This run uses the IHP SG13G2 PDK with a modified .lib file. The gates' delay, capacitance and power values were changed, so the results differ from those of the original IHP SG13G2. The other PDK files (.lef, .gds, wire RC) are unchanged.

[src/rtl/hazard_scoreboard.sv]
// hazard_scoreboard: per-register pending-load scoreboard for an in-order pipeline.
// Tracks outstanding long-latency loads and flags read-after-write hazards and
// pending-capacity stalls for the instruction in decode. A writeback in the
// current cycle bypasses its register. Stall length and writeback misuse are
// also reported.
module hazard_scoreboard #(
  parameter int CORE            = 0,
  parameter int REG_BITS        = 5,
  parameter int MAX_PENDING     = 4,
  parameter int STALL_TIMEOUT   = 255,
  parameter int SCAN_CYCLES_MIN = 0,
  parameter int SCAN_CYCLES_MAX = 1000,
  localparam int REG_COUNT      = 2 ** REG_BITS,
  localparam int CNT_W          = $clog2(MAX_PENDING + 1)
) (
  input  logic                 clock,
  input  logic                 reset,
  input  logic                 issue_valid,
  input  logic                 issue_load,
  input  logic [REG_BITS-1:0]  issue_rd,
  input  logic [REG_BITS-1:0]  rs1,
  input  logic [REG_BITS-1:0]  rs2,
  input  logic                 rs1_used,
  input  logic                 rs2_used,
  input  logic                 wb_valid,
  input  logic [REG_BITS-1:0]  wb_rd,
  input  logic                 scan,
  output logic                 raw_hazard,
  output logic                 full_hazard,
  output logic                 stall,
  output logic [REG_COUNT-1:0] pending_mask,
  output logic [CNT_W-1:0]     pending_count,
  output logic [31:0]          stall_cycles,
  output logic                 stall_timeout,
  output logic                 wb_error
);

  logic [REG_COUNT-1:0] pending_r;
  logic [CNT_W-1:0]     count_r;
  logic [31:0]          stall_cycles_r;
  logic                 stall_timeout_r;
  logic                 wb_error_r;
  logic [31:0]          cycle_r;

  logic [REG_COUNT-1:0] wb_vec_s;
  logic [REG_COUNT-1:0] eff_pending_s;
  logic [REG_COUNT-1:0] set_vec_s;
  logic [REG_COUNT-1:0] pending_next_s;
  logic [CNT_W-1:0]     count_next_s;
  logic [31:0]          stall_cycles_next_s;
  logic                 clr_s;
  logic                 raw_s;
  logic                 full_s;
  logic                 stall_s;
  logic                 set_req_s;
  logic                 set_new_s;
  logic                 timeout_next_s;
  logic                 wb_error_next_s;

  // Hazard detection, acceptance and next-state computation for the scoreboard.
  always_comb begin
    wb_vec_s            = '0;
    set_vec_s           = '0;
    eff_pending_s       = '0;
    clr_s               = 1'b0;
    raw_s               = 1'b0;
    full_s              = 1'b0;
    stall_s             = 1'b0;
    set_req_s           = 1'b0;
    set_new_s           = 1'b0;
    pending_next_s      = pending_r;
    count_next_s        = count_r;
    stall_cycles_next_s = 32'd0;
    timeout_next_s      = stall_timeout_r;
    wb_error_next_s     = wb_error_r;

    if (wb_valid) begin
      wb_vec_s = REG_COUNT'(1'b1) << wb_rd;
    end else begin
      wb_vec_s = '0;
    end
    // x0 is never pending, so a writeback to x0 never counts as a clear.
    clr_s         = wb_valid & pending_r[wb_rd];
    eff_pending_s = pending_r & ~wb_vec_s;

    raw_s  = issue_valid & ((rs1_used & eff_pending_s[rs1]) | (rs2_used & eff_pending_s[rs2]));
    full_s = issue_valid & issue_load & (issue_rd != {REG_BITS{1'b0}}) &
             ((count_r - CNT_W'(clr_s)) == CNT_W'(MAX_PENDING));
    stall_s = raw_s | full_s;

    set_req_s = issue_valid & ~stall_s & issue_load & (issue_rd != {REG_BITS{1'b0}});
    // Re-issuing to a register that stays pending does not add to the count.
    set_new_s = set_req_s & ~eff_pending_s[issue_rd];
    if (set_req_s) begin
      set_vec_s = REG_COUNT'(1'b1) << issue_rd;
    end else begin
      set_vec_s = '0;
    end

    // Clear first, then set: a same-edge set and clear leaves the bit set.
    pending_next_s = (pending_r & ~wb_vec_s) | set_vec_s;
    count_next_s   = count_r + CNT_W'(set_new_s) - CNT_W'(clr_s);

    if (wb_valid & ~clr_s) begin
      wb_error_next_s = 1'b1;
    end else begin
      wb_error_next_s = wb_error_r;
    end

    if (stall_s) begin
      if (stall_cycles_r != 32'hFFFF_FFFF) begin
        stall_cycles_next_s = stall_cycles_r + 32'd1;
      end else begin
        stall_cycles_next_s = stall_cycles_r;
      end
      if (stall_cycles_next_s >= 32'(STALL_TIMEOUT)) begin
        timeout_next_s = 1'b1;
      end else begin
        timeout_next_s = stall_timeout_r;
      end
    end else begin
      stall_cycles_next_s = 32'd0;
      timeout_next_s      = stall_timeout_r;
    end
  end

  // Scoreboard, stall statistics, sticky flags and cycle counter registers.
  always_ff @(posedge clock or negedge reset) begin
    if (!reset) begin
      pending_r       <= '0;
      count_r         <= '0;
      stall_cycles_r  <= 32'd0;
      stall_timeout_r <= 1'b0;
      wb_error_r      <= 1'b0;
      cycle_r         <= 32'd0;
    end else begin
      pending_r       <= pending_next_s;
      count_r         <= count_next_s;
      stall_cycles_r  <= stall_cycles_next_s;
      stall_timeout_r <= timeout_next_s;
      wb_error_r      <= wb_error_next_s;
      cycle_r         <= cycle_r + 32'd1;
    end
  end

  assign raw_hazard    = raw_s;
  assign full_hazard   = full_s;
  assign stall         = stall_s;
  assign pending_mask  = pending_r;
  assign pending_count = count_r;
  assign stall_cycles  = stall_cycles_r;
  assign stall_timeout = stall_timeout_r;
  assign wb_error      = wb_error_r;

`ifndef SYNTHESIS
  // Debug trace of every input and output inside the configured cycle window.
  always_ff @(posedge clock) begin
    if (scan && ($signed({32'd0, cycle_r}) >= longint'(SCAN_CYCLES_MIN)) &&
        ($signed({32'd0, cycle_r}) <= longint'(SCAN_CYCLES_MAX))) begin
      $display("scan core=%0d cycle=%0d iv=%0b ild=%0b ird=%0d rs1=%0d/%0b rs2=%0d/%0b wb=%0b/%0d raw=%0b full=%0b stall=%0b mask=%0h cnt=%0d sc=%0d to=%0b wberr=%0b",
               CORE, cycle_r, issue_valid, issue_load, issue_rd, rs1, rs1_used, rs2, rs2_used,
               wb_valid, wb_rd, raw_s, full_s, stall_s, pending_r, count_r, stall_cycles_r,
               stall_timeout_r, wb_error_r);
    end else begin
    end
  end
`endif

endmodule
[config.mk]
export PLATFORM = ihp-sg13g2
export DESIGN_NAME = hazard_scoreboard
export DESIGN_NICKNAME = d
export VERILOG_FILES = /design/src/rtl/hazard_scoreboard.sv
export SDC_FILE = /design/constraint.sdc
export NUM_CORES = 1
export LEC_CHECK = 0
export ABC_AREA = 1
export BUFFER_PORTS_ARGS = -buffer_cell sg13g2_buf_2
export CAP_MARGIN = 20
export CORE_ASPECT_RATIO = 1.1
export CORE_UTILIZATION = 40
export CTS_BUF_LIST = sg13g2_buf_4
export DETAILED_ROUTE_END_ITERATION = 10
export LIB_FILES = /design/modified/sg13g2_stdcell_typ_1p20V_25C.lib
export SETUP_SLACK_MARGIN = 0.2
export SLEW_MARGIN = 20
export SYNTH_ARGS = -nofsm -noshare
export SYNTH_HDL_FRONTEND = slang
export SYNTH_SLANG_ARGS = --single-unit
export TNS_END_PERCENT = 20
[constraint.sdc]
create_clock -name clock -period 3.9 [get_ports clock]
set_clock_uncertainty 0.1 [all_clocks]
set_input_delay 0.78 -clock clock [delete_from_list [all_inputs] [get_ports clock]]
set_output_delay 0.78 -clock clock [all_outputs]
set_load 0.02 [all_outputs]
[ihp-sg13g2_excerpts/config.mk]
# From ihp-sg13g2/config.mk (excerpt)
# A value set with ?= is a default, which the design's own settings replace.
export DONT_USE_CELLS += \
sg13g2_lgcp_1 \
sg13g2_sighold \
sg13g2_slgcp_1 \
sg13g2_dfrbp_2
export MIN_ROUTING_LAYER    ?= Metal2
export MAX_ROUTING_LAYER    ?= Metal5
[ihp-sg13g2_excerpts/tech.lef]
# From ihp-sg13g2/lef/sg13g2_tech.lef (excerpt)
LAYER Metal2
  TYPE ROUTING ;
  DIRECTION VERTICAL ;
  PITCH 0.48 ;
  WIDTH 0.20 ;
END Metal2
LAYER Metal3
  TYPE ROUTING ;
  DIRECTION HORIZONTAL ;
  PITCH 0.42 ;
  WIDTH 0.20 ;
END Metal3
LAYER Metal4
  TYPE ROUTING ;
  DIRECTION VERTICAL ;
  PITCH 0.48 ;
  WIDTH 0.20 ;
END Metal4
LAYER Metal5
  TYPE ROUTING ;
  DIRECTION HORIZONTAL ;
  PITCH 0.42 ;
  WIDTH 0.20 ;
END Metal5
# From ihp-sg13g2/lef/sg13g2_stdcell.lef (excerpt)
SITE CoreSite
  CLASS CORE ;
  SIZE 0.48 BY 3.78 ;
END CoreSite
[ihp-sg13g2_excerpts/setRC.tcl]
# From ihp-sg13g2/setRC.tcl (excerpt)
# kohm/um and pF/um, for estimates until the routed wires are extracted.
set_layer_rc -layer Metal2 -resistance 2.53519E-03 -capacitance 1.69121E-04
set_layer_rc -layer Metal3 -resistance 1.54329E-03 -capacitance 1.82832E-04
set_layer_rc -layer Metal4 -resistance 6.31424E-04 -capacitance 1.66454E-04
set_layer_rc -layer Metal5 -resistance 6.84051E-04 -capacitance 8.57431E-05
set_wire_rc -signal -resistance 2.07259E-03 -capacitance 1.73072E-04
set_wire_rc -clock -resistance 2.48603E-03 -capacitance 1.44812E-04
[ihp-sg13g2_excerpts/modified/cells.lib]
/* modified .lib (not the original values) */
/* An excerpt, not the whole library; the values are the modified ones that the flow read. Cells:
   for some kinds of gate, the type with the most total area after synthesis. Some cells of the
   worst setup path after layout are included. Delay tables are given for some arcs of that path,
   cut to the rows and columns near its slews and loads. Of an arc's conditions, only those that set
   its delay on the path are kept. The other tables are samples, cut to their first index points.
   Everything else is left out. */
/* /design/modified/sg13g2_stdcell_typ_1p20V_25C.lib (modified) */
library (sg13g2_stdcell_typ_1p20V_25C) {
  delay_model : table_lookup;
  capacitive_load_unit (1,pf);
  leakage_power_unit : "1pW";
  time_unit : "1ns";
  voltage_unit : "1V";
  input_threshold_pct_fall : 50;
  input_threshold_pct_rise : 50;
  nom_voltage : 1.2;
  output_threshold_pct_fall : 50;
  output_threshold_pct_rise : 50;
  slew_lower_threshold_pct_fall : 20;
  slew_lower_threshold_pct_rise : 20;
  slew_upper_threshold_pct_fall : 80;
  slew_upper_threshold_pct_rise : 80;
  power_lut_template (POWER_7x7ds1) {
    variable_1 : input_transition_time;
    variable_2 : total_output_net_capacitance;
  }
  lu_table_template (TIMING_DELAY_7x7ds1) {
    variable_1 : input_net_transition;
    variable_2 : total_output_net_capacitance;
  }
  power_lut_template (passive_POWER_7x1ds1) {
    variable_1 : input_transition_time;
  }
  cell (sg13g2_a21oi_1) {
    area : 9.072;
    cell_leakage_power : 115.622;
    pin (Y) {
      direction : "output";
      function : "!((A1*A2)+B1)";
      max_capacitance : 0.3;
      timing () {
        related_pin : "B1";
        timing_sense : negative_unate;
        timing_type : combinational;
        when : "(A1 * !A2)";
        cell_rise (TIMING_DELAY_7x7ds1) {
          index_1 ("0.0186, 0.0966, 0.174");
          index_2 ("0.001, 0.0234, 0.039");
          values ( \
            "0.0300912, 0.12096, 0.182553", \
            "0.0486025, 0.144921, 0.206683", \
            "0.0598827, 0.167772, 0.230177" \
          );
        }
      }
    }
    pin (A1) {
      direction : "input";
      capacitance : 0.0030742;
    }
    pin (A2) {
      direction : "input";
      capacitance : 0.00311048;
    }
    pin (B1) {
      direction : "input";
      capacitance : 0.00293586;
    }
  }
  cell (sg13g2_and4_1) {
    area : 14.5152;
    cell_leakage_power : 121.527;
    pin (X) {
      direction : "output";
      function : "(A*B*C*D)";
      max_capacitance : 0.3;
      timing () {
        related_pin : "A";
        timing_sense : positive_unate;
        timing_type : combinational;
        cell_rise (TIMING_DELAY_7x7ds1) {
          index_1 ("0.0186, 0.0966, 0.174");
          index_2 ("0.001, 0.0234, 0.039");
          values ( \
            "0.0739589, 0.127823, 0.157442", \
            "0.093509, 0.147818, 0.177385", \
            "0.109476, 0.164382, 0.194145" \
          );
        }
      }
    }
    pin (A) {
      direction : "input";
      capacitance : 0.00194321;
    }
    pin (B) {
      direction : "input";
      capacitance : 0.00204655;
    }
    pin (C) {
      direction : "input";
      capacitance : 0.00204278;
    }
    pin (D) {
      direction : "input";
      capacitance : 0.0020493;
    }
  }
  cell (sg13g2_buf_1) {
    area : 7.2576;
    cell_leakage_power : 102.595;
    pin (X) {
      direction : "output";
      function : "A";
      max_capacitance : 0.3;
    }
    pin (A) {
      direction : "input";
      capacitance : 0.00169754;
    }
  }
  cell (sg13g2_buf_2) {
    area : 9.072;
    pin (X) {
      direction : "output";
      function : "A";
      max_capacitance : 0.6;
      timing () {
        related_pin : "A";
        timing_sense : positive_unate;
        timing_type : combinational;
        cell_rise (TIMING_DELAY_7x7ds1) {
          index_1 ("0.0186, 0.0966");
          index_2 ("0.001, 0.0468");
          values ( \
            "0.0313982, 0.0706731", \
            "0.0523647, 0.0922449" \
          );
        }
        cell_fall (TIMING_DELAY_7x7ds1) {
          index_1 ("0.0966, 0.174");
          index_2 ("0.001, 0.0468");
          values ( \
            "0.0545041, 0.0896834", \
            "0.0678619, 0.104108" \
          );
        }
      }
    }
    pin (A) {
      direction : "input";
      capacitance : 0.00196444;
    }
  }
  cell (sg13g2_dfrbpq_1) {
    area : 48.9888;
    cell_leakage_power : 633.04;
    pin (Q) {
      direction : "output";
      function : "IQ";
      max_capacitance : 0.3;
      timing () {
        related_pin : "CLK";
        timing_sense : non_unate;
        timing_type : rising_edge;
        cell_rise (TIMING_DELAY_7x7ds1) {
          index_1 ("0.0186, 0.0966");
          index_2 ("0.001, 0.0234, 0.039");
          values ( \
            "0.104729, 0.148443, 0.177464", \
            "0.129902, 0.174, 0.2031" \
          );
        }
      }
    }
    pin (CLK) {
      direction : "input";
      capacitance : 0.00216035;
      internal_power () {
        rise_power (passive_POWER_7x1ds1) {
          index_1 ("0.0186, 0.0966");
          values ( \
            "0.00651761, 0.00628969" \
          );
        }
      }
    }
    pin (D) {
      direction : "input";
      capacitance : 0.0011073;
    }
    pin (RESET_B) {
      direction : "input";
      capacitance : 0.00396759;
    }
    ff (IQ,IQN) {
      clear : "RESET_B'";
      clocked_on : "CLK";
      next_state : "D";
    }
  }
  cell (sg13g2_inv_1) {
    area : 5.4432;
    cell_leakage_power : 61.1131;
    pin (Y) {
      direction : "output";
      function : "!(A)";
      max_capacitance : 0.3;
      timing () {
        related_pin : "A";
        timing_sense : negative_unate;
        timing_type : combinational;
        cell_fall (TIMING_DELAY_7x7ds1) {
          index_1 ("0.0186, 0.0966");
          index_2 ("0.001, 0.0234");
          values ( \
            "0.0121291, 0.0440104", \
            "0.0242074, 0.0718885" \
          );
        }
      }
    }
    pin (A) {
      direction : "input";
      capacitance : 0.00286745;
    }
  }
  cell (sg13g2_nand2_1) {
    area : 7.2576;
    cell_leakage_power : 103.182;
    pin (Y) {
      direction : "output";
      function : "!(A*B)";
      max_capacitance : 0.3;
      internal_power () {
        related_pin : "B";
        rise_power (POWER_7x7ds1) {
          index_1 ("0.0186, 0.0966, 0.174");
          index_2 ("0.001, 0.0234");
          values ( \
            "0.00117007, 0.00125857", \
            "0.00107857, 0.00117692", \
            "0.00114835, 0.00113993" \
          );
        }
      }
    }
    pin (A) {
      direction : "input";
      capacitance : 0.00297251;
    }
    pin (B) {
      direction : "input";
      capacitance : 0.00306746;
    }
  }
  cell (sg13g2_nand3_1) {
    area : 9.072;
    pin (Y) {
      direction : "output";
      function : "!(A*B*C)";
      max_capacitance : 0.3;
      timing () {
        related_pin : "A";
        timing_sense : negative_unate;
        timing_type : combinational;
        cell_rise (TIMING_DELAY_7x7ds1) {
          index_1 ("0.0186, 0.0966");
          index_2 ("0.001, 0.0234");
          values ( \
            "0.0146026, 0.0509507", \
            "0.0280977, 0.0754498" \
          );
        }
      }
    }
    pin (A) {
      direction : "input";
      capacitance : 0.00296616;
    }
    pin (B) {
      direction : "input";
      capacitance : 0.00309977;
    }
    pin (C) {
      direction : "input";
      capacitance : 0.00306855;
    }
  }
  cell (sg13g2_nor2_1) {
    area : 7.2576;
    cell_leakage_power : 79.6066;
    pin (Y) {
      direction : "output";
      function : "!(A+B)";
      max_capacitance : 0.3;
      timing () {
        related_pin : "B";
        timing_sense : negative_unate;
        timing_type : combinational;
        cell_rise (TIMING_DELAY_7x7ds1) {
          index_1 ("0.0186, 0.0966");
          index_2 ("0.0234, 0.039");
          values ( \
            "0.114161, 0.175424", \
            "0.138168, 0.199499" \
          );
        }
      }
    }
    pin (A) {
      direction : "input";
      capacitance : 0.00273661;
    }
    pin (B) {
      direction : "input";
      capacitance : 0.00262715;
    }
  }
  cell (sg13g2_o21ai_1) {
    area : 9.072;
    cell_leakage_power : 130.439;
    pin (Y) {
      direction : "output";
      function : "!((A1+A2)*B1)";
      max_capacitance : 0.3;
      timing () {
        related_pin : "A2";
        timing_sense : negative_unate;
        timing_type : combinational;
        cell_rise (TIMING_DELAY_7x7ds1) {
          index_1 ("0.0186, 0.0966");
          index_2 ("0.001, 0.0234, 0.039");
          values ( \
            "0.0350903, 0.129818, 0.194242", \
            "0.0527384, 0.151195, 0.21583" \
          );
        }
      }
      internal_power () {
        related_pin : "B1";
        rise_power (POWER_7x7ds1) {
          index_1 ("0.0186, 0.0966, 0.174");
          index_2 ("0.001, 0.0234, 0.039");
          values ( \
            "0.0012946, 0.00168719, 0.00168136", \
            "0.00117737, 0.00150676, 0.00153655", \
            "0.00129071, 0.00139619, 0.00150042" \
          );
        }
      }
    }
    pin (A1) {
      direction : "input";
      capacitance : 0.00276467;
    }
    pin (A2) {
      direction : "input";
      capacitance : 0.00273929;
    }
    pin (B1) {
      direction : "input";
      capacitance : 0.0026319;
    }
  }
  cell (sg13g2_xnor2_1) {
    area : 14.5152;
    cell_leakage_power : 235.668;
    pin (Y) {
      direction : "output";
      function : "!(A^B)";
      max_capacitance : 0.3;
      timing () {
        related_pin : "A";
        timing_sense : non_unate;
        timing_type : combinational;
        cell_rise (TIMING_DELAY_7x7ds1) {
          index_1 ("0.0186, 0.0966, 0.174");
          index_2 ("0.001, 0.0234");
          values ( \
            "0.0299179, 0.102528", \
            "0.0450658, 0.120221", \
            "0.054476, 0.135502" \
          );
        }
      }
    }
    pin (A) {
      direction : "input";
      capacitance : 0.00449743;
    }
    pin (B) {
      direction : "input";
      capacitance : 0.00407065;
    }
  }
}
The following results are with the modified .lib, not the original.
; The excerpt's cells in the synthesized netlist
[synth_cells_by_type]
columns = lib_cell, count, area_um2
row1 = dfrbpq_1, 69, 3380.2
row2 = nand2_1, 162, 1175.7
row3 = o21ai_1, 87, 789.3
row4 = inv_1, 123, 669.5
row5 = nand3_1, 63, 571.5
row6 = xnor2_1, 24, 348.4
row7 = nor2_1, 39, 283.0
row8 = buf_1, 38, 275.8
row9 = a21oi_1, 18, 163.3
row10 = and4_1, 1, 14.5
row11 = types not in the excerpt (18), 129, 1444.2
row12 = all cells, 753, 9115.5

; Cell delays on the worst setup path of the routed design
; With extracted wires. A load is pins plus wire; the timer also models wire resistance, so a delay can differ from the table's value at that load.
[layout_launch]
path_type = input to output
input_arrival_ns = 0.7800
[layout_arcs]
columns = lib_cell, arc, edge_in_out, wire_delay_in_ns, input_slew_ns, output_load_pF, cell_delay_ns, out_arrival_ns
row1 = buf_2, A to X, rise to rise, 0.0001, 0.0002, 0.0135, 0.0371, 0.8172
row2 = inv_1, A to Y, rise to fall, 0.0001, 0.0208, 0.0030, 0.0154, 0.8326
row3 = nor2_1, B to Y, fall to rise, 0.0000, 0.0098, 0.0301, 0.1375, 0.9701
row4 = buf_1, A to X, rise to rise, 0.0005, 0.1753, 0.0337, 0.1115, 1.0822
row5 = nand3_1, A to Y, rise to fall, 0.0004, 0.0803, 0.0116, 0.0755, 1.1581
row6 = o21ai_1, A2 to Y, fall to rise, 0.0001, 0.0691, 0.0305, 0.1725, 1.3307
row7 = o21ai_1, A2 to Y, rise to fall, 0.0008, 0.1948, 0.0037, 0.0555, 1.3870
row8 = a21oi_1, B1 to Y, fall to rise, 0.0000, 0.0318, 0.0062, 0.0546, 1.4417
row9 = nand3b_1, A_N to Y, rise to rise, 0.0001, 0.0526, 0.0039, 0.0445, 1.4862
row10 = nand3_1, A to Y, rise to fall, 0.0000, 0.0248, 0.0052, 0.0407, 1.5270
row11 = nand3_1, A to Y, fall to rise, 0.0001, 0.0373, 0.0056, 0.0259, 1.5529
row12 = nand2_1, B to Y, rise to fall, 0.0000, 0.0258, 0.0035, 0.0273, 1.5803
row13 = nand2_1, A to Y, fall to rise, 0.0000, 0.0187, 0.0039, 0.0176, 1.5979
row14 = nand2_1, B to Y, rise to fall, 0.0000, 0.0152, 0.0099, 0.0402, 1.6382
row15 = nand2_1, A to Y, fall to rise, 0.0002, 0.0382, 0.0118, 0.0350, 1.6735
row16 = nand2_1, A to Y, rise to fall, 0.0001, 0.0336, 0.0359, 0.1040, 1.7776
row17 = buf_2, A to X, fall to fall, 0.0010, 0.1191, 0.0239, 0.0759, 1.8545
[layout_path_end]
t_arrival_ns = 1.8549
required_ns = 3.0200
setup_slack_ns = 1.1651

The following results are with the modified .lib, not the original.
==> reports/qor.txt <==
======================================================================================
Clock slew at the register clock pins of the worst setup and hold paths .      0.02 ns
Series of cell instances along the critical path ........................ buf_2 > inv_1 > nor2_1 > buf_1 > nand3_1 > o21ai_1 > o21ai_1 > a21oi_1 > nand3b_1 > nand3_1 > nand3_1 > nand2_1 > nand2_1 > nand2_1 > nand2_1 > nand2_1 > buf_2
Most common library cells after synthesis ............................... nand2_1 (162), inv_1 (123), o21ai_1 (87)
Worst min-delay path startpoint ......................................... stall_timeout
Number of buffers inserted to repair setup after CTS ....................            0
Delay of the slowest critical-path stage ................................      0.17 ns
Net Count, Synth ........................................................          781
Final core utilization ..................................................        46.9%
Worst Max-Slew Pin Slew .................................................     0.222 ns
Number of buffers added to fix hold violations after cts ................            0
Clock sink count ........................................................           69
Flip-flop and latch count after synthesis ...............................           69
Maximum Capacitance Violations ..........................................            0
Clock buffers created by TritonCTS ......................................           17
Share of total power in the clock network ...............................        26.5%
CTS Root Buffer Type ....................................................        buf_4
Starting density of the core ............................................        41.0%
Post-detailed-placement half-perimeter wirelength .......................      18.5 mm
Fraction of power consumed by sequential logic ..........................        47.7%
Maximum number of pins on one net before global-route repair ............           17
Proportion of netlist area held by the largest area contributor .........        37.1%
Post-cts resize count ...................................................            0
Pins Over Slew Limit ....................................................            0
First-pass DRT Iterations ...............................................            4
Placed cell count .......................................................          858
FILL cells ..............................................................         1454
Area added between synthesis and finish .................................        14.4%
Number of antenna violations at the first check in global routing .......            0
Initial DRC count .......................................................          377
Fraction of layout cells with a size suffix above 1 .....................        15.6%
Final standard cell count with taps included and fillers excluded .......          886
Remaining routing DRC violations ........................................            0
Number of warnings reported in the yosys synthesis log ..................            1
Category of the worst setup path capture point ..........................   output pin
Number of antenna diodes ................................................            0
Violated checks ......................................................... max-fanout violations
Terminus of the critical flop-to-flop path .............................. stall_timeout
Highest ir drop seen on vdd .............................................    0.00602 V
Routed length per instance ..............................................      25.2 um
Area of the die .........................................................   34600 um^2
Post-synth design cell area .............................................    9120 um^2
Prevailing post-synth register cell .....................................     dfrbpq_1
Comb power frac .........................................................        25.8%
Reg2reg setup slack .....................................................      2.27 ns
Fraction of power spent switching nets ..................................        32.0%
Nets ....................................................................          905
Sum of internal, switching and leakage power ............................      1.43 mW
Cell types with the largest area share after synthesis .................. dfrbpq_1 (37%), nand2_1 (13%), o21ai_1 (8.7%), inv_1 (7.3%), nand3_1 (6.3%)
Cell with the most instances after synthesis ............................      nand2_1
Via-to-Cell Ratio .......................................................         5.99
Post-synthesis cell count ...............................................          753
Critical path required time .............................................      3.02 ns
Quantity of I/O buffers inserted on ports ...............................           98
Leakage Power ...........................................................       775 nW
Fmax ....................................................................      366 MHz
H-Tree Depth ............................................................            4
Arrival time of the worst setup path ....................................      1.85 ns
Tapcell Cnt .............................................................            0
Biggest area consumer among synthesized cells ...........................     dfrbpq_1
Longest Clk Path Bufs ...................................................            2
RSZ-0062 raised after global routing ....................................        false
Status .................................................................. complete, but fails checks
Sequential fraction of the synthesis area ...............................        37.1%
TritonCTS clock tree ....................................................        built
Power per standard cell area ............................................  137 nW/um^2
WS Path Type ............................................................    in -> out
Startpoint type of the worst setup path .................................    input pin
Die H ...................................................................       193 um
Std-Cell Core Area ......................................................   22200 um^2
Total via count after detailed routing ..................................         5311
Final setup violation count .............................................            0
Die width ...............................................................       179 um
Aggregate negative setup slack ..........................................         0 ns
WHS Path Cells ..........................................................            2
Netlist cell types ......................................................           28
Cell count of the worst reg-to-reg path .................................           19
Ports ...................................................................          100
Cell repeated most along the worst path .................................      nand2_1
Net load switching power ................................................       457 uW
Wire length of the first global-routing pass ............................      34.0 mm
Clock latency reported for the late side of the worst-skew pair .........      0.14 ns
Via count of the first global-routing pass ..............................         5108
Final WL ................................................................      22.4 mm
Normalized max-slew margin ..............................................        91.2%
Number of max-fanout violations in the final report .....................            1
Library cell contributing the largest single delay on the critical path .      o21ai_1
Gr ovfl total ...........................................................            0
Mean Syn Cell Area ......................................................    12.1 um^2
Total number of placement rows ..........................................           41
Worst-case hold path end point .......................................... stall_timeout
Total routing usage reported by global routing ..........................        8.75%
ANT nets after route ....................................................            0
Routability congestion estimate .........................................        0.508
Number of endpoints with negative hold slack in the final report ........            0
Peak fanout along the critical path .....................................            7
Startpoint of the worst register-to-register path ....................... stall_cycles[0]
Cell-internal power .....................................................       971 uW
Final critical-path required period .....................................      2.73 ns
Final clock period utilization by the worst path ........................        70.1%
Path category of the worst min-delay check ..............................   reg -> reg
======================================================================================
[cell families after synthesis]
family | share of synthesized area [%]
and+or+nand+nor | 34.6
buffers and inverters | 11.1
DFF | 37.1
AOI/OAI and AO/OA | 12.0
xor gates and xnor gates | 5.25
[metrics by stage]
stage	hold WS (ns)	instance area [um^2]	setup WS, ns
2_1_floorplan	0.105	9120	1.47
3_3_place_gp	0.0777	10000	1.17
3_5_place_dp	0.0790	10000	1.18
4_1_cts	0.0834	10400	1.17
5_1_grt	0.0880	10400	1.07
6_report	0.0800	10400	1.17
[flip-flops by register name, summed over array words and instances (netlist names)]
register	flops
pending_mask	32
stall_cycles	32
wb_error	1
stall_timeout	1
pending_count	3
[worst max path at each step]
stage	from	endpoint	slack [ns]	depth (start not counted)
floorplan	wb_rd[2]	stall	1.47	16
global placement	wb_rd[1]	stall	1.17	18
detailed placement	wb_rd[1]	stall	1.18	17
CTS	wb_rd[1]	stall	1.17	17
global route	wb_rd[1]	stall	1.07	17
finish	wb_rd[1]	stall	1.17	17
[final cells by class]
| type | count | area (um^2) | share of cell area, % |
|---|---|---|---|
| clock buffer | 28 | 406 | 3.90 |
| sequential | 69 | 3380 | 32.4 |
| timing repair buffer | 146 | 1240 | 11.9 |
| inverter | 125 | 684 | 6.56 |
| multi-input combinational | 518 | 4720 | 45.3 |
[cells in the final DEF (no fill, tap or decap), types with 4 or more instances in the layout]
master    netlist  routed
nand3b_1        7       7
nor2b_1        11      11
buf_4           2      28
buf_2           0      98
o21ai_1        87      87
buf_1          38      48
nand2b_1       11      11
xnor2_1        24      24
dfrbpq_1       69      69
a221oi_1        7       7
nand4_1        52      52
inv_1         123     123
nand3_1        63      63
xor2_1          9       9
nand2_2         4       4
nor2_1         39      39
nand2_1       162     162
nor2b_2         4       4
a21oi_1        18      18
nor3_1         12      12
[layer usage]
| layer | up-vias | wire length, um | global-route usage [%] |
|---|---|---|---|
| Metal3 | 179 | 9280 | 12.7 |
| Metal4 | 0 | 1040 | 0.208 |
| Metal1 | 2779 | - | - |
| Metal2 | 2353 | 12000 | 23.2 |
| Metal5 | - | 0 | 0 |
[critical path, delay by kind of cell]
family,cells,cell delay [ns]
simple gates,10,0.56
compound gates,3,0.28
buf+inv,4,0.25
[power groups by stage]
| stage | Sequential [mW] | Clock [mW] | Combinational [mW] |
|---|---|---|---|
| finish | 0.681 | 0.379 | 0.369 |
| global route | 0.689 | 0.415 | 0.410 |
| CTS | 0.681 | 0.388 | 0.370 |
| detailed placement | 0.684 | 0 | 0.370 |
| global placement | 0.684 | 0 | 0.369 |
| floorplan | 0.711 | 0 | 0.176 |
Note: power is estimated with default switching activity, not from simulation.
